File: src/rtl/regfile_wb_arbiter.sv
// Register-file write-port arbiter: pipeline write-back has priority, multi-cycle
// results wait in a small FIFO, and a per-register scoreboard drives decode hazards.
module regfile_wb_arbiter #(
    parameter int DATA_W = 32,
    parameter int ADDR_W = 4,
    parameter int DEPTH  = 2
) (
    input  logic              clk,
    input  logic              rst,
    input  logic              pipe_wb_en,
    input  logic [ADDR_W-1:0] pipe_wb_dest,
    input  logic [DATA_W-1:0] pipe_wb_value,
    input  logic              mc_issue,
    input  logic [ADDR_W-1:0] mc_issue_dest,
    output logic              mc_issue_stall,
    input  logic              mc_valid,
    input  logic [ADDR_W-1:0] mc_dest,
    input  logic [DATA_W-1:0] mc_value,
    output logic              mc_ready,
    input  logic [ADDR_W-1:0] src1,
    input  logic [ADDR_W-1:0] src2,
    output logic              hazard,
    output logic              writeBackEn,
    output logic [ADDR_W-1:0] dest_wb,
    output logic [DATA_W-1:0] Result_WB,
    output logic [15:0]       defer_cnt,
    output logic              err
);
    localparam int NREG = 1 << ADDR_W;
    localparam int PW   = (DEPTH > 1) ? $clog2(DEPTH) : 1;
    localparam int CW   = PW + 1;

    typedef struct packed {
        logic [ADDR_W-1:0] dest;
        logic [DATA_W-1:0] value;
    } wb_entry_t;

    wb_entry_t         fifo [DEPTH];
    wb_entry_t         head;
    logic [PW-1:0]     rd_ptr, wr_ptr;
    logic [CW-1:0]     count;
    logic [NREG-1:0]   pending, pending_nxt;
    logic              empty, push, pop, issue_ok, err_set;

    assign empty          = (count == '0);
    assign mc_ready       = (count < CW'(DEPTH));
    assign head           = fifo[rd_ptr];
    assign push           = mc_valid & mc_ready;
    assign pop            = ~pipe_wb_en & ~empty;
    assign mc_issue_stall = pending[mc_issue_dest];
    assign hazard         = pending[src1] | pending[src2];
    assign issue_ok       = mc_issue & ~mc_issue_stall;
    assign err_set        = (mc_issue & mc_issue_stall)
                          | (push & ~pending[mc_dest])
                          | (pipe_wb_en & pending[pipe_wb_dest]);

    always_comb begin
        writeBackEn = 1'b0;
        dest_wb     = '0;
        Result_WB   = '0;
        if (pipe_wb_en) begin
            writeBackEn = 1'b1;
            dest_wb     = pipe_wb_dest;
            Result_WB   = pipe_wb_value;
        end else if (!empty) begin
            writeBackEn = 1'b1;
            dest_wb     = head.dest;
            Result_WB   = head.value;
        end
    end

    // Clear is applied after set so a same-register collision leaves the bit clear.
    always_comb begin
        pending_nxt = pending;
        if (issue_ok) pending_nxt[mc_issue_dest] = 1'b1;
        if (pop)      pending_nxt[head.dest]     = 1'b0;
    end

    always_ff @(posedge clk) begin
        if (push) fifo[wr_ptr] <= '{dest: mc_dest, value: mc_value};
    end

    always_ff @(posedge clk or posedge rst) begin
        if (rst) begin
            rd_ptr    <= '0;
            wr_ptr    <= '0;
            count     <= '0;
            pending   <= '0;
            defer_cnt <= '0;
            err       <= 1'b0;
        end else begin
            if (push) wr_ptr <= wr_ptr + PW'(1);
            if (pop)  rd_ptr <= rd_ptr + PW'(1);
            case ({push, pop})
                2'b10:   count <= count + CW'(1);
                2'b01:   count <= count - CW'(1);
                default: count <= count;
            endcase
            pending <= pending_nxt;
            if (pipe_wb_en && !empty && defer_cnt != 16'hFFFF)
                defer_cnt <= defer_cnt + 16'd1;
            if (err_set) err <= 1'b1;
        end
    end
endmodule

File: config.mk
export PLATFORM = asap7
export DESIGN_NAME = regfile_wb_arbiter
export DESIGN_NICKNAME = d
export VERILOG_FILES = /design/src/rtl/regfile_wb_arbiter.sv
export SDC_FILE = /design/constraint.sdc
export NUM_CORES = 1
export LEC_CHECK = 0
export ABC_CLOCK_PERIOD_IN_PS = 240
export CAP_MARGIN = 20
export CORE_ASPECT_RATIO = 0.6
export CORE_MARGIN = 1
export CORE_UTILIZATION = 57
export CORNER = BC
export DETAILED_ROUTE_END_ITERATION = 8
export DONT_BUFFER_PORTS = 1
export PLACE_DENSITY_LB_ADDON = 0.2
export SLEW_MARGIN = 20
export SYNTH_ARGS = -nofsm -noshare
export SYNTH_HDL_FRONTEND = slang
export SYNTH_SLANG_ARGS = --single-unit
File: constraint.sdc
# times in ps, capacitances in fF
create_clock -name clk -period 240 [get_ports clk]
set_input_delay 12 -clock clk [delete_from_list [all_inputs] [get_ports clk]]
set_output_delay 12 -clock clk [all_outputs]
set_load 10 [all_outputs]
File: asap7_excerpts/config.mk
# Excerpt of asap7/config.mk
# The design's config.mk overrides what is set with ?=.
export DONT_USE_CELLS          = *x1p*_ASAP7* *xp*_ASAP7*
export DONT_USE_CELLS          += SDF* ICG*
export MIN_ROUTING_LAYER       ?= M2
export MIN_CLK_ROUTING_LAYER   ?= M4
export MAX_ROUTING_LAYER       ?= M7
File: asap7_excerpts/tech.lef
# Excerpt of asap7/lef/asap7_tech_1x_201209.lef
LAYER M1
  TYPE ROUTING ;
  DIRECTION VERTICAL ;
  PITCH 0.036 ;
  WIDTH 0.018 ;
END M1
LAYER M2
  TYPE ROUTING ;
  DIRECTION HORIZONTAL ;
  WIDTH 0.018 ;
  PITCH 0.045 0.036 ;
END M2
LAYER M3
  TYPE ROUTING ;
  DIRECTION VERTICAL ;
  PITCH 0.036 ;
  WIDTH 0.018 ;
END M3
LAYER M4
  TYPE ROUTING ;
  DIRECTION HORIZONTAL ;
  PITCH 0.048 ;
  WIDTH 0.024 ;
END M4
LAYER M5
  TYPE ROUTING ;
  DIRECTION VERTICAL ;
  PITCH 0.048 ;
  WIDTH 0.024 ;
END M5
LAYER M6
  TYPE ROUTING ;
  DIRECTION HORIZONTAL ;
  PITCH 0.064 ;
  WIDTH 0.032 ;
END M6
LAYER M7
  TYPE ROUTING ;
  DIRECTION VERTICAL ;
  PITCH 0.064 ;
  WIDTH 0.032 ;
  TYPE ROUTING ;
  DIRECTION VERTICAL ;
END M7
# Excerpt of asap7/lef/asap7sc7p5t_28_R_1x_220121a.lef
SITE asap7sc7p5t
  CLASS CORE ;
  SIZE 0.054 BY 0.270 ;
END asap7sc7p5t
File: asap7_excerpts/setRC.tcl
# Excerpt of asap7/setRC.tcl
# kohm/um and fF/um, for estimates until the routed wires are extracted.
set_layer_rc -layer M2 -resistance 4.62311E-02 -capacitance 1.84542E-01
set_layer_rc -layer M3 -resistance 3.63251E-02 -capacitance 1.53955E-01
set_layer_rc -layer M4 -resistance 2.03083E-02 -capacitance 1.89434E-01
set_layer_rc -layer M5 -resistance 1.93005E-02 -capacitance 1.71593E-01
set_layer_rc -layer M6 -resistance 1.18619E-02 -capacitance 1.76146E-01
set_layer_rc -layer M7 -resistance 1.25311E-02 -capacitance 1.47030E-01
set_wire_rc -signal -resistance 3.23151E-02 -capacitance 1.73323E-01
set_wire_rc -clock -resistance 5.13971E-02 -capacitance 1.44549E-01
File: asap7_excerpts/cells.lib
/* Excerpt of the cell library that the flow read, with its values unchanged. Cells: for some kinds
   of gate, the type with the most instances after synthesis of the first run. Some cells of the
   worst setup path after synthesis of the first run are included. Delay tables are given for some
   arcs of that path, cut to the rows and columns near its slews and loads. The other tables are
   samples, cut to their first index points. Units and nominal conditions, the same in each file,
   are given once. Everything else is left out. */
/* asap7/lib/NLDM/asap7sc7p5t_AO_RVT_FF_nldm_211120.lib.gz */
library (asap7sc7p5t_AO_RVT_FF_nldm_211120) {
  delay_model : table_lookup;
  capacitive_load_unit (1,ff);
  leakage_power_unit : "1pW";
  time_unit : "1ps";
  voltage_unit : "1V";
  nom_temperature : 0;
  nom_voltage : 0.77;
  operating_conditions (PVT_0P77V_0C) {
    process : 1;
    temperature : 0;
    voltage : 0.77;
  }
  cell (AO21x1_ASAP7_75t_R) {
    area : 0.08748;
    leakage_power () {
      value : 82.0151;
    }
    pin (Y) {
      direction : output;
      function : "(A1 * A2) + (B)";
    }
    pin (A1) {
      direction : input;
      capacitance : 0.620008;
    }
    pin (A2) {
      direction : input;
      capacitance : 0.634173;
    }
    pin (B) {
      direction : input;
      capacitance : 0.634463;
    }
  }
}
/* asap7/lib/NLDM/asap7sc7p5t_INVBUF_RVT_FF_nldm_220122.lib.gz */
library (asap7sc7p5t_INVBUF_RVT_FF_nldm_211120) {
  cell (BUFx2_ASAP7_75t_R) {
    area : 0.0729;
    leakage_power () {
      value : 86.9786;
    }
    pin (Y) {
      direction : output;
      function : "A";
    }
    pin (A) {
      direction : input;
      capacitance : 0.577042;
    }
  }
}
/* asap7/lib/NLDM/asap7sc7p5t_SIMPLE_RVT_FF_nldm_211120.lib.gz */
library (asap7sc7p5t_SIMPLE_RVT_FF_nldm_250407) {
  lu_table_template (delay_template_7x7) {
    variable_1 : input_net_transition;
    variable_2 : total_output_net_capacitance;
  }
  cell (NAND2x1_ASAP7_75t_R) {
    area : 0.08748;
    cell_leakage_power : 73.0228;
    leakage_power () {
      value : 73.0228;
    }
    pin (Y) {
      direction : output;
      function : "(!A) + (!B)";
      timing () {
        related_pin : "A";
        timing_sense : negative_unate;
        timing_type : combinational;
        cell_rise (delay_template_7x7) {
          index_1 ("40, 80, 160");
          index_2 ("0.72, 1.44, 2.88");
          values ( \
            "16.4925, 19.5726, 24.8797", \
            "22.6271, 26.6672, 33.6571", \
            "31.9254, 37.2873, 46.4897" \
          );
        }
      }
      timing () {
        related_pin : "B";
        timing_sense : negative_unate;
        timing_type : combinational;
        cell_fall (delay_template_7x7) {
          index_1 ("20, 40, 80");
          index_2 ("2.88, 5.76, 11.52");
          values ( \
            "13.8238, 19.9753, 31.6101", \
            "17.3905, 25.3686, 37.7962", \
            "21.5665, 32.2384, 48.427" \
          );
        }
      }
    }
    pin (A) {
      direction : input;
      capacitance : 1.07898;
    }
    pin (B) {
      direction : input;
      capacitance : 1.08055;
    }
  }
  cell (NOR2x1_ASAP7_75t_R) {
    area : 0.08748;
    cell_leakage_power : 45.8729;
    leakage_power () {
      value : 45.8729;
    }
    pin (Y) {
      direction : output;
      function : "(!A * !B)";
    }
    pin (A) {
      direction : input;
      capacitance : 1.08944;
    }
    pin (B) {
      direction : input;
      capacitance : 1.10419;
    }
  }
  cell (OR3x2_ASAP7_75t_R) {
    area : 0.10206;
    pin (Y) {
      direction : output;
      function : "(A) + (B) + (C)";
      timing () {
        related_pin : "C";
        timing_sense : positive_unate;
        timing_type : combinational;
        cell_fall (delay_template_7x7) {
          index_1 ("5, 10, 20");
          index_2 ("1.44, 2.88, 5.76");
          values ( \
            "24.4282, 27.352, 32.0677", \
            "25.3237, 28.2422, 32.9567", \
            "27.023, 29.9376, 34.6591" \
          );
        }
      }
    }
    pin (A) {
      direction : input;
      capacitance : 0.654571;
    }
    pin (B) {
      direction : input;
      capacitance : 0.613134;
    }
    pin (C) {
      direction : input;
      capacitance : 0.643408;
    }
  }
  cell (OR4x1_ASAP7_75t_R) {
    area : 0.10206;
    pin (Y) {
      direction : output;
      function : "(A) + (B) + (C) + (D)";
      timing () {
        related_pin : "C";
        timing_sense : positive_unate;
        timing_type : combinational;
        cell_fall (delay_template_7x7) {
          index_1 ("10, 20, 40, 80");
          index_2 ("1.44, 2.88");
          values ( \
            "28.7735, 33.4832", \
            "30.5369, 35.2469", \
            "33.6204, 38.3894", \
            "38.3431, 43.2666" \
          );
        }
      }
      timing () {
        related_pin : "D";
        timing_sense : positive_unate;
        timing_type : combinational;
        cell_fall (delay_template_7x7) {
          index_1 ("5, 10, 20");
          index_2 ("1.44, 2.88");
          values ( \
            "28.3551, 33.0621", \
            "29.148, 33.85", \
            "30.6621, 35.3639" \
          );
        }
      }
    }
    pin (A) {
      direction : input;
      capacitance : 0.65693;
    }
    pin (B) {
      direction : input;
      capacitance : 0.613645;
    }
    pin (C) {
      direction : input;
      capacitance : 0.612334;
    }
    pin (D) {
      direction : input;
      capacitance : 0.630443;
    }
  }
  cell (XNOR2x1_ASAP7_75t_R) {
    area : 0.17496;
    pin (Y) {
      direction : output;
      function : "(A * B) + (!A * !B)";
      timing () {
        related_pin : "B";
        timing_sense : non_unate;
        timing_type : combinational;
        cell_rise (delay_template_7x7) {
          index_1 ("10, 20");
          index_2 ("0.72, 1.44, 2.88");
          values ( \
            "8.69749, 10.626, 14.3929", \
            "10.4827, 12.7339, 16.782" \
          );
        }
      }
    }
    pin (A) {
      direction : input;
      capacitance : 1.68122;
    }
    pin (B) {
      direction : input;
      capacitance : 1.69924;
    }
  }
}
/* asap7/lib/NLDM/asap7sc7p5t_SEQ_RVT_FF_nldm_220123.lib */
library (asap7sc7p5t_SEQ_RVT_FF_nldm_220123) {
  lu_table_template (delay_template_7x7) {
    variable_1 : input_net_transition;
    variable_2 : total_output_net_capacitance;
  }
  power_lut_template (passive_power_template_7x1) {
    variable_1 : input_transition_time;
  }
  cell (DFFASRHQNx1_ASAP7_75t_R) {
    area : 0.37908;
    pin (QN) {
      direction : output;
      function : "IQN";
      timing () {
        related_pin : "CLK";
        timing_sense : non_unate;
        timing_type : rising_edge;
        cell_fall (delay_template_7x7) {
          index_1 ("5, 10");
          index_2 ("11.52, 23.04");
          values ( \
            "71.9257, 99.6584", \
            "73.4601, 101.169" \
          );
        }
      }
    }
    pin (CLK) {
      direction : input;
      capacitance : 0.503152;
    }
    pin (D) {
      direction : input;
      capacitance : 0.623429;
    }
    pin (RESETN) {
      direction : input;
      capacitance : 0.802909;
    }
    pin (SETN) {
      direction : input;
      capacitance : 1.16446;
    }
    ff (IQN,IQNN) {
      clear : "!SETN";
      clocked_on : "CLK";
      next_state : "!D";
      preset : "!RESETN";
    }
  }
  cell (DFFHQNx1_ASAP7_75t_R) {
    area : 0.2916;
    leakage_power () {
      value : 150.698;
    }
    pin (QN) {
      direction : output;
      function : "IQN";
    }
    pin (CLK) {
      direction : input;
      capacitance : 0.52201;
      internal_power () {
        when : "(!D * !QN)";
        fall_power (passive_power_template_7x1) {
          index_1 ("5, 10, 20");
          values ( \
            "0.729938, 0.724046, 0.718802" \
          );
        }
      }
    }
    pin (D) {
      direction : input;
      capacitance : 0.62135;
    }
    ff (IQN,IQNN) {
      clocked_on : "CLK";
      next_state : "!D";
    }
  }
}
---- Use of the excerpt's cells after synthesis of the first run ----
cells by type
  cell                           number  total area (sq um)
  NAND2x1                        107     9.360
  AO21x1                         88      7.698
  NOR2x1                         77      6.736
  DFFHQNx1                       72      20.995
  BUFx2                          52      3.791
  DFFASRHQNx1                    37      14.026
  OR4x1                          24      2.449
  XNOR2x1                        2       0.350
  OR3x2                          1       0.102
  types not in the excerpt (20)  233     22.672
  all cells                      693     88.180

---- Cell delays on the worst setup path before layout of the first run ----
Ideal clock, no wire load.
start of the path
  path type ............................... reg2reg
  launch clock arrival .................... 0.0 ps
arcs
  cell         pins     transitions  slew at the input (ps)  load (fF)  arc delay (ps)  arrival at the output (ps)
  DFFASRHQNx1  CLK->QN  rise->fall   0.0                     14.22      76.9            76.9
  NAND2x1      A->Y     fall->rise   79.2                    2.23       30.3            107.2
  NAND2x1      B->Y     rise->fall   33.9                    4.11       19.5            126.7
  OR4x1        C->Y     fall->fall   26.5                    2.64       35.5            162.2
  OR3x2        C->Y     fall->fall   19.8                    4.95       33.3            195.5
  OR4x1        D->Y     fall->fall   19.3                    1.70       31.4            226.9
  XNOR2x1      B->Y     fall->rise   15.3                    0.62       9.4             236.3
at the end point
  arrival ................................. 236.3 ps
  data required time ...................... 224.0 ps
  slack ................................... -12.3 ps

==> impl_results.md, run 1 <==
- Number of global-route vias before repair: 7,119
- First-pass GRT wire length: 3510 um
- Worst-Margin Slew: 103 ps
- CP Data Arrival Time: 231 ps
- Row count: 35
- Clock slew at reported path FFs: 25 ps
- Die ar.: ~210 um^2
- Initial core utilization: 0.584
- Tcrit/Tclk final: 1.01
- Static Leak: 68.5 nW
- Final WL: approximately 2400 um
- Largest net degree at the start of global routing: 51
- Vias: 7,847
- Wl on M2: 770 um
- Die width: 18.1 um
- Hold depth: 4
- Worst Skew: approximately 4.3 ps
- Post-DP HPWL: 1480 um
- P&R area growth vs syn: 31.4%
- Max clock buf depth: 2
- Synth cell types: 29
- Drt pass-1 iters: 4
- Final Util: 0.767
- FILL cells: 719
- Clock sink count: ~110
- Setup_tns: -2.80 ps
- Number of buffers created by CTS: 9
- Post-synthesis sequential area ratio: 0.397
- Die height: 11.6 um
- Root buf cell: BUFx4
- N_diodes: 0
- Flop2flop setup slack: around 3.6 ps
- RSZ-0062 raised after global routing: true
- Placer Congestion: 0.609
- Port buffer count: 0
- CTS tree: done
- Final WS setup: -2.80 ps
- Post-Syn Instances: just under 700
- Mean Syn Cell Area: between 0.1 and 0.15 um^2
- Core area: 151 um^2
- FF-to-FF End: defer_cnt[13]$_DFFE_PP0P_
- Yosys warning total: 1
- F_max: 4120 MHz
- Reg2reg path depth: 6
- Number of nets in the layout: 1,078
- Final setup fails: 1
- Area leader, netlist: DFFHQNx1
- Fin crit period: 243 ps
- Top cell type's share of synthesized area: 0.238
- MaxCap Viol Count: 0
- Share of post-route cells with drive strength above 1: 0.406
- Tightest Hold Check Type: primary input to register
- Peak VDD IR: 17,100 uV
- Max-slew violations: 0
- M4 WL: roughly 390 um
- DRT iter0 DRCs: 166
- Antenna-violating nets left: 0
- Worst hold slack: 1.22 ps
- WL/cell: 2.21 um
- Cell Area, Synth: 88.2 um^2
- Crit path kind: register to output pin
- Global Route Usage Sum: 0.129
- Synthesis-stage register bit count: 109
- Critical path peak fanout: 2
- Via density: 7.38
- Rel. slew slack: 0.677
- Failing checks: negative setup slack
- Critical path required time: 228 ps
- Clock Latency Late Sink: approximately 51 ps
- Hold Path Sink: pending[4]$_DFF_PP0_
- Hold_sp: mc_issue_dest[1]
- Worst r2r src: defer_cnt[0]$_DFFE_PP0P_
- Synth top area cells: DFFHQNx1 (24%), DFFASRHQNx1 (16%), NAND2x1 (11%)
- Routed wl M3: 1100 um
- Outcome: complete, but fails checks
- Crit end category: output pin
- Io pins: 146
- CP Launch Type: register
- Overflow after GRT: 0
- # DRC: 0
- Hold Vio Cnt, Final: 0
- CTS H-tree depth: 3
- Power Dens Cells: 40,300 nW/um^2
## routing by layer
| layer | share of wire | global-route usage | vias to the layer above |
|---|---|---|---|
| M6 | 0 | 0 | 0 |
| M1 | - | - | 2938 |
| M2 | 0.33 | 0.290 | 4074 |
| M7 | 0 | 0 | - |
| M3 | 0.47 | 0.255 | 719 |
| M4 | 0.16 | 0.0579 | 116 |
| M5 | 0.037 | 0.0280 | 0 |
## what timing repair did
item                       4_1_cts  5_1_grt
setup endpoints to repair       36       28
gates resized for setup          9        4
setup buffers                   24        7
pin swaps                        8        7
hold buffers                   171       41
hold endpoints to repair       115       48
## layout by cell type (no fill, tap or decap), types with 9 or more instances in the layout
cell type	Yosys	layout
BUFx2	52	212
NAND2x1	107	107
AO21x1	88	87
NOR2x1	77	77
DFFHQNx1	72	72
INVx1	50	48
BUFx3	0	48
BUFx6f	0	40
DFFASRHQNx1	37	37
TIEHIx1	1	37
AO32x1	32	32
OA211x2	31	31
AND2x2	29	28
OR4x1	24	21
OR3x1	19	19
AOI22x1	18	18
AND3x1	12	11
XNOR2x2	10	10
BUFx4	0	9
## power by group
part           switching (W)  internal, W
clock               0.000257     0.000142
sequential          0.000266      0.00121
combinational        0.00144      0.00135
## flip-flops by register name, indices dropped and copies added, names as in the netlist
signal     cells
fifo          72
defer_cnt     16
pending       16
count          2
err            1
rd_ptr         1
wr_ptr         1
## synthesized netlist by cell type, drive strengths merged
cell and instances:
AO32 32, INV 50, OR3 20, AO21 88
XNOR2 12, OR5 4, AOI21 3, OA21 3
TIEHI 1, AO22 4, AO221 2, OR4 24
BUF 52, DFFHQN 72, XOR2 1, AND4 1
AND5 2, DFFASRHQN 37, AOI22 18, OR2 5
OA211 31, AND3 12, NAND2 107, OAI21 5
NOR3 1, NOR2 77, AND2 29
## logic make-up (layout without fill, tap and decap cells)
kind of cell / count (synthesis) / count (layout) / synth area share
AO/OA/AOI/OAI: 186 / 186 / 0.224
XOR/XNOR: 13 / 13 / 0.0240
buffers and inverters: 102 / 367 / 0.0678
flip-flops: 109 / 109 / 0.397
other: 1 / 37 / 0.000496
AND/OR/NAND/NOR: 282 / 282 / 0.287
## stage by stage
stage          cell area, um^2  instances  worst slack, ps  total power (W)
2_1_floorplan             89.8        729            -6.12          0.00335
3_3_place_gp              95.4        805             3.42          0.00373
3_5_place_dp              95.4        805            -2.99          0.00376
4_1_cts                    112       1016           -0.492          0.00455
5_1_grt                    116       1064            -7.07          0.00479
6_report                   116       1064            -2.80          0.00467
## worst max path at each step
stage | from | to | slack, ps | depth (start not counted)
after floorplan | count[1]$_DFFE_PP0P_ | defer_cnt[13]$_DFFE_PP0P_ | -6 | 6
after global placement | defer_cnt[2]$_DFFE_PP0P_ | defer_cnt[13]$_DFFE_PP0P_ | 3 | 6
after detailed placement | defer_cnt[2]$_DFFE_PP0P_ | defer_cnt[13]$_DFFE_PP0P_ | -3 | 6
after CTS | pending[12]$_DFF_PP0_ | mc_issue_stall | -0.5 | 4
after global routing | pending[7]$_DFF_PP0_ | mc_issue_stall | -7 | 6
final | pending[7]$_DFF_PP0_ | mc_issue_stall | -3 | 6
## worst max-delay path, stage by stage (launching register included)
cell,delay [ps]
DFFASRHQNx1,47
BUFx3,16
NAND2x1,6
OA211x2,26
OR4x2,36
AND2x2,18
AO21x2,30
## layout make-up
cell class	count	area, um^2	share of cell area
clock inverters	6	0.860	0.00742
repair buffers	301	25.7	0.222
flip-flops and latches	109	35.0	0.302
tie cells	37	1.62	0.0140
inverters	50	2.22	0.0191
clock buffers	10	1.15	0.00994
well taps	70	2.04	0.0176
multi-input cells	481	47.3	0.408
No activity file was read; power rests on OpenSTA's default activity.
==> run 2: changes to the inputs <==
Settings changed: ABC_CLOCK_PERIOD_IN_PS 240 to 285, CORE_UTILIZATION 57 to 60.
Clock period 240 ps to 285 ps, I/O delays scaled along.
==> run 2 against run 1 <==
  * Critical path depth is 1 lower
  * Register-to-register slack improved by 22 ps
  * Largest cell class unchanged
  * Utilization rose by 0.58 points
  * Cell area fell by 4.4%
  * Hold slack worse by 0.15 ps
  * Critical path type unchanged
  * Clock-buffer cell count up 3
  * Power shrank 19%
  * First-iteration DRC count increased by 7.2%
  * Worst setup slack better by 11 ps
  * Sequential cell count did not move
  * The run now ends clean
  * Die area down 4.3%
==> impl_results.md, run 2 (synthesis results as in run 1) <==
- Die height: 11.4 um (-2.1%)
- Design Power: 0.00377 W (-19%)
- Placed Area: 94.0 um^2 (-1.5%)
- Vias: 7,533 (-4.0%)
- Critical path required time: 271 ps (+43 ps)
- CTS H-tree depth: 3 (unchanged)
- Outcome: finished, final reports clean
- Die ar.: 201 um^2 (-4.3%)
- Fin area: 111 um^2 (-4.4%)
- # DRC: 0 (unchanged)
- Antenna-violating nets left: 0 (unchanged)
- Flop2flop setup slack: 25 ps (+22 ps)
- Register with the most flip-flops: fifo
- Drt pass-1 iters: 4 (unchanged)
- Post-DP HPWL: 1440 um (-3.0%)
- Crit path kind: register to output pin
- Largest regs: fifo (72), defer_cnt (16), pending (16)
- Critical path peak fanout: 10 (+8)
- Die width: 17.7 um (-2.3%)
- CTS tree: done
- Row count: 34 (-2.9%)
- Rel. slew slack: 0.615 (-0.0626)
- Commonest non-fill, non-tap cell in the layout: BUFx2
- CP bufs+invs: 0 (-1)
- Static Leak: 64.5 nW (-5.8%)
- CP cell instances: NAND2x1 -> OA211x2 -> OR4x1 -> AND2x2 -> AO21x1
- Number of nets in the layout: 1,019 (-5.5%)
- Root buf cell: BUFx4
- Tightest Hold Check Type: primary input to register
- # Post-CTS Setup Buffers: 0 (-100%)
- Power Dens Cells: 34,000 nW/um^2 (-16%)
- Via density: 7.51 (+1.8%)
- CP Data Arrival Time: 263 ps (+32 ps)
- Most frequent cells in the layout: BUFx2 (198), NAND2x1 (107), AO21x1 (88)
- Max clock buf depth: 2 (unchanged)
- RSZ-0062 raised after global routing: false
- Share of post-route cells with drive strength above 1: 0.363 (-0.0439)
- P&R area growth vs syn: 25.6%
- Clock sink count: 109 (unchanged)
- Peak VDD IR: 12,800 uV (-25%)
- FF-to-FF End: defer_cnt[13]$_DFFE_PP0P_
- CP Launch Type: register
- Worst-Margin Slew: 123 ps (+20.0 ps)
- Max reg flops: 72 (unchanged)
- Overflow after GRT: 0 (unchanged)
- Number of buffers created by CTS: 9 (unchanged)
- First-pass GRT wire length: 3300 um (-6.1%)
- F_max: between 3000 and 4000 MHz
- Max-slew violations: 0 (unchanged)
- Initial core utilization: 0.616 (+0.0317)
- Largest net degree at the start of global routing: 65 (+27%)
- Clock slew at reported path FFs: 24 ps (about the same)
- Final WL: 2230 um (-5.0%)
- Port buffer count: 0 (unchanged)
- MaxCap Viol Count: 0 (unchanged)
- DRT iter0 DRCs: 178 (+7.2%)
- Clock Latency Late Sink: 50 ps (about the same)
- Io pins: 146 (unchanged)
- CP startpoint: pending[7]$_DFF_PP0_
- Core area: 143 um^2 (-5.2%)
- CP delay by family, top: simple AND/OR/NAND/NOR gates
- Tcrit/Tclk final: 0.972
- Setup_tns: 0 ps (+2.80 ps)
- Critical path's slowest cell: DFFASRHQNx1
- N_diodes: 0 (unchanged)
- Crit end category: output pin
- WL/cell: 2.23 um (+0.80%)
- Worst Skew: 4.42 ps (+0.0761 ps)
- Hold Vio Cnt, Final: 0 (unchanged)
- Final setup fails: 0 (-1)
- Global Route Usage Sum: 0.129 (+0.000405)
- Critical path capture point: mc_issue_stall
- Worst r2r src: defer_cnt[1]$_DFFE_PP0P_
- Reg2reg path depth: 6 (unchanged)
- Placer Congestion: 0.578 (-5.0%)
- Number of global-route vias before repair: 6,778 (-4.8%)
- Fin crit period: 277 ps
- Max stage delay on crit path: 65 ps (+18 ps)
- Cell depth of the worst setup path: 5 (-1)
[run 2: worst reg2reg max path: cells and delay by family (launching register included)]
kind,cells,stage delay [ps]
xor gates and xnor gates,1,10
DFF,1,54
and+or+nand+nor,5,183
[run 2: worst min-delay path by stage]
stage / from / end / slack [ps] / cells after the start
global placement: mc_valid / count[1]$_DFFE_PP0P_ / 16 / 2
floorplan: mc_valid / count[1]$_DFFE_PP0P_ / 15 / 2
detailed placement: mc_valid / count[1]$_DFFE_PP0P_ / 17 / 2
CTS: mc_issue_dest[3] / pending[5]$_DFF_PP0_ / -34 / 2
finish: mc_value[10] / fifo[1][10]$_DFFE_PP_ / 1 / 4
global route: mc_value[10] / fifo[1][10]$_DFFE_PP_ / 0.1 / 4
[run 2: through the flow]
| step | setup slack [ps] | utilization | cells | hold slack, ps |
|---|---|---|---|---|
| floorplan | 32.7 | - | 729 | 14.9 |
| global placement | 36.5 | 0.656 | 789 | 16.0 |
| detailed placement | 31.0 | 0.656 | 789 | 16.7 |
| CTS | 9.51 | 0.755 | 967 | -33.6 |
| global route | 2.78 | 0.773 | 1003 | 0.120 |
| finish | 7.88 | 0.773 | 1003 | 1.07 |
[run 2: cell type report]
type                            instances  area (um^2)
Tap cell                               68         1.98
Fill cell                             657         32.5
Inverter                               50         2.19
Sequential cell                       109         35.0
Clock inverter                          3        0.379
Multi-Input combinational cell        481         47.2
Timing Repair Buffer                  242         20.5
Clock buffer                           13         1.88
Tie cell                               37         1.62
[run 2: power by group]
group          total, W  leakage, nW  internal [W]  switching [W]
registers       0.00131         15.6       0.00102       0.000286
logic           0.00207         47.0      0.000976        0.00109
clock network  0.000388         1.94      0.000182       0.000206
total           0.00377         64.5       0.00218        0.00159
[run 2: layer usage]
layer | GRT usage | vias up | wire length (um)
M7 | 0 | - | 0
M6 | 0 | 0 | 0
M5 | 0.0273 | 0 | 83
M4 | 0.0568 | 99 | 367
M3 | 0.252 | 704 | 1020
M2 | 0.297 | 3909 | 765
M1 | - | 2821 | -
[run 2: timing repair]
item	CTS	global route
hold buffers	162	36
hold endpoints to repair	115	48
resized for setup	0	0
setup endpoints to repair	0	0
==> run 3: changes to the inputs <==
Settings changed: CORE_UTILIZATION 60 to 50.
==> run 3 against run 2 <==
  * Via count is 0.32% lower
  * Clock skew is 0.56 ps lower
  * Wire length fell by 0.81%
  * Combinational power grew 2%
  * Clock-buffer cell count down 2
  * Highest routed layer unchanged
  * Critical path type unchanged
  * Fmax up 0.53%
  * Hold slack worse by 0.81 ps
  * Worst setup slack better by 1.5 ps
==> impl_results.md, run 3 (synthesis results as in run 1) <==
- Largest regs: fifo (72), defer_cnt (16), pending (16)
- First-pass GRT wire length: 3400 um (+3.1%)
- Commonest non-fill, non-tap cell in the layout: BUFx2
- CP bufs+invs: 0 (unchanged)
- Reg2reg path depth: 6 (unchanged)
- CP cell instances: NAND2x1 -> OA211x2 -> OR4x1 -> AND2x2 -> AO21x1
- Setup_tns: 0 ps (unchanged)
- Clock sink count: 109 (unchanged)
- Die height: 12.3 um (+7.9%)
- CP Data Arrival Time: 261 ps (about the same)
- Io pins: 146 (unchanged)
- Critical path required time: 271 ps (about the same)
- Post-DP HPWL: 1510 um (+4.7%)
- Worst Skew: 3.86 ps (-0.557 ps)
- Worst r2r src: defer_cnt[1]$_DFFE_PP0P_
- Drt pass-1 iters: 4 (unchanged)
- Hold Vio Cnt, Final: 0 (unchanged)
- # DRC: 0 (unchanged)
- Switching pwr: 0.00158 W (-0.44%)
- Max-slew violations: 0 (unchanged)
- Hold depth: 4 (unchanged)
- P&R area growth vs syn: 26.7%
- Number of nets in the layout: 1,032 (+1.3%)
- Worst-Margin Slew: 121 ps (-2.73 ps)
- MaxCap Viol Count: 0 (unchanged)
- Switch share: 0.421 (about the same)
- Most frequent cells in the layout: BUFx2 (203), NAND2x1 (107), AO21x1 (88)
- Final WS setup: 9.33 ps (+1.45 ps)
- CP delay by family, top: simple AND/OR/NAND/NOR gates
- Internal: 0.00217 W (-0.44%)
- Part of the power in registers: 0.344 (-0.003)
- Max stage delay on crit path: 67 ps (+2 ps)
- Clock slew at reported path FFs: 25 ps (about the same)
- Rel. slew slack: 0.623 (+0.00854)
- Register with the most flip-flops: fifo
- Placed Instances: 801 (+1.5%)
- Power Dens Cells: 33,600 nW/um^2 (-1.4%)
- Tcrit/Tclk final: 0.967 (-0.00510)
- CTS tree: done
- Port buffer count: 0 (unchanged)
- Flop2flop setup slack: 28 ps (+2 ps)
- Initial core utilization: 0.516 (-0.0999)
- Crit end category: output pin
- Share of post-route cells with drive strength above 1: 0.371 (+0.00808)
- Max reg flops: 72 (unchanged)
- Final non-filler cell total: 1,021 (+1.8%)
- Clock Latency Late Sink: 51 ps (about the same)
- F_max: 3630 MHz (+0.53%)
- CTS H-tree depth: 3 (unchanged)
- Number of global-route vias before repair: 6,906 (+1.9%)
- Critical path peak fanout: 10 (unchanged)
- Hold_sp: mc_value[29]
- Hold Path Sink: fifo[1][29]$_DFFE_PP_
- Die width: 19.1 um (+8.5%)
- Design Power: 0.00375 W (-0.44%)
- Clock share of power: 0.091 (-0.012)
- Vias: 7,509 (-0.32%)
- Row count: 37 (+8.8%)
- Die ar.: 235 um^2 (+17%)
- WL/cell: 2.17 um (-2.6%)
- Antenna-violating nets left: 0 (unchanged)
- Core area: 171 um^2 (+19%)
- Static Leak: 64.9 nW (+0.49%)
- N_diodes: 0 (unchanged)
- FF-to-FF End: defer_cnt[13]$_DFFE_PP0P_
- RSZ-0062 raised after global routing: false
- Max clock buf depth: 2 (unchanged)
- Overflow after GRT: 0 (unchanged)
- Via density: 7.35 (-2.1%)
- CP Launch Type: register
- Crit path kind: register to output pin
- DRT iter0 DRCs: 145 (-19%)
- Peak VDD IR: 9200 uV (-28%)
- Fin crit period: 276 ps (-1.45 ps)
- Critical path's slowest cell: DFFASRHQNx1
- Number of buffers created by CTS: 9 (unchanged)
- Root buf cell: BUFx4
- Pre-CTS setup slack: 30.3 ps (-0.679 ps)
- Final setup fails: 0 (unchanged)
- Outcome: finished, final reports clean
- Placer Congestion: 0.611 (+5.7%)
- Final WL: 2220 um (-0.81%)
- Global Route Usage Sum: 0.112 (-0.0172)
- Largest net degree at the start of global routing: 43 (-34%)
- Logic gate share of total power: 0.565 (+0.015)
- Tightest Hold Check Type: primary input to register
## run 3: cell types whose count changed in the layout (fill, tap and decap cells not counted), sizes merged
| cell | delta |
|---|---|
| CKINVDC | +1 |
| BUF | +11 |
## run 3: how the worst max path moves through the flow
stage                        startpoint                   endpoint  slack (ps)  cells after the start
2_1_floorplan      count[1]$_DFFE_PP0P_  defer_cnt[13]$_DFFE_PP0P_          33                      6
3_3_place_gp   defer_cnt[1]$_DFFE_PP0P_  defer_cnt[13]$_DFFE_PP0P_          36                      6
3_5_place_dp   defer_cnt[1]$_DFFE_PP0P_  defer_cnt[13]$_DFFE_PP0P_          30                      6
4_1_cts              rd_ptr$_DFFE_PP0P_               Result_WB[2]           2                      5
5_1_grt            count[0]$_DFFE_PP0P_              Result_WB[26]         0.8                      4
6_report           pending[6]$_DFF_PP0_             mc_issue_stall           9                      5
## run 3: routing by layer
| metal | GRT usage | wire (um) | vias to the layer above | part of all wire |
|---|---|---|---|---|
| M1 | - | - | 2845 | - |
| M2 | 0.260 | 802 | 3908 | 0.36 |
| M5 | 0.0230 | 76 | 0 | 0.034 |
| M4 | 0.0469 | 313 | 100 | 0.14 |
| M7 | 0 | 0 | - | 0 |
| M6 | 0 | 0 | 0 | 0 |
| M3 | 0.219 | 1020 | 656 | 0.46 |
## run 3: tightest hold or removal path: stages
cell and delay (ps):
BUFx2 11, BUFx2 12, BUFx2 13, AO21x1 14
## run 3: through the flow
| stage | cell area (um^2) | util | hold slack, ps |
|---|---|---|---|
| 3_3_place_gp | 94.7 | 0.554 | 15.9 |
| 2_1_floorplan | 89.8 | - | 14.9 |
| 5_1_grt | 112 | 0.654 | 0.0300 |
| 3_5_place_dp | 94.7 | 0.554 | 16.5 |
| 6_report | 112 | 0.654 | 0.258 |
| 4_1_cts | 109 | 0.636 | -35.7 |
## run 3: what timing repair did
action / 4_1_cts / 5_1_grt
resized for setup: 1 / 0
endpoints found under the setup margin: 1 / 30
endpoints found under the hold margin: 111 / 47
cloned: 0 / 0
hold buffers: 164 / 39
setup buffers: 0 / 2
## run 3: area by class of cell
| class | instances | area [um^2] |
|---|---|---|
| Sequential cell | 109 | 35.0 |
| Fill cell | 825 | 59.3 |
| Clock buffer | 11 | 1.47 |
| Clock inverter | 4 | 0.569 |
| Timing Repair Buffer | 255 | 21.6 |
| Tap cell | 74 | 2.16 |
| Multi-Input combinational cell | 481 | 47.2 |
| Tie cell | 37 | 1.62 |
| Inverter | 50 | 2.19 |
## run 3: power by group through the flow
stage / registers, W / clock network [W] / logic, W
3_5_place_dp: 0.00132 / 0 / 0.00182
4_1_cts: 0.00129 / 0.000345 / 0.00206
6_report: 0.00129 / 0.000340 / 0.00212
3_3_place_gp: 0.00131 / 0 / 0.00181
2_1_floorplan: 0.00126 / 0 / 0.00156
5_1_grt: 0.00131 / 0.000358 / 0.00220
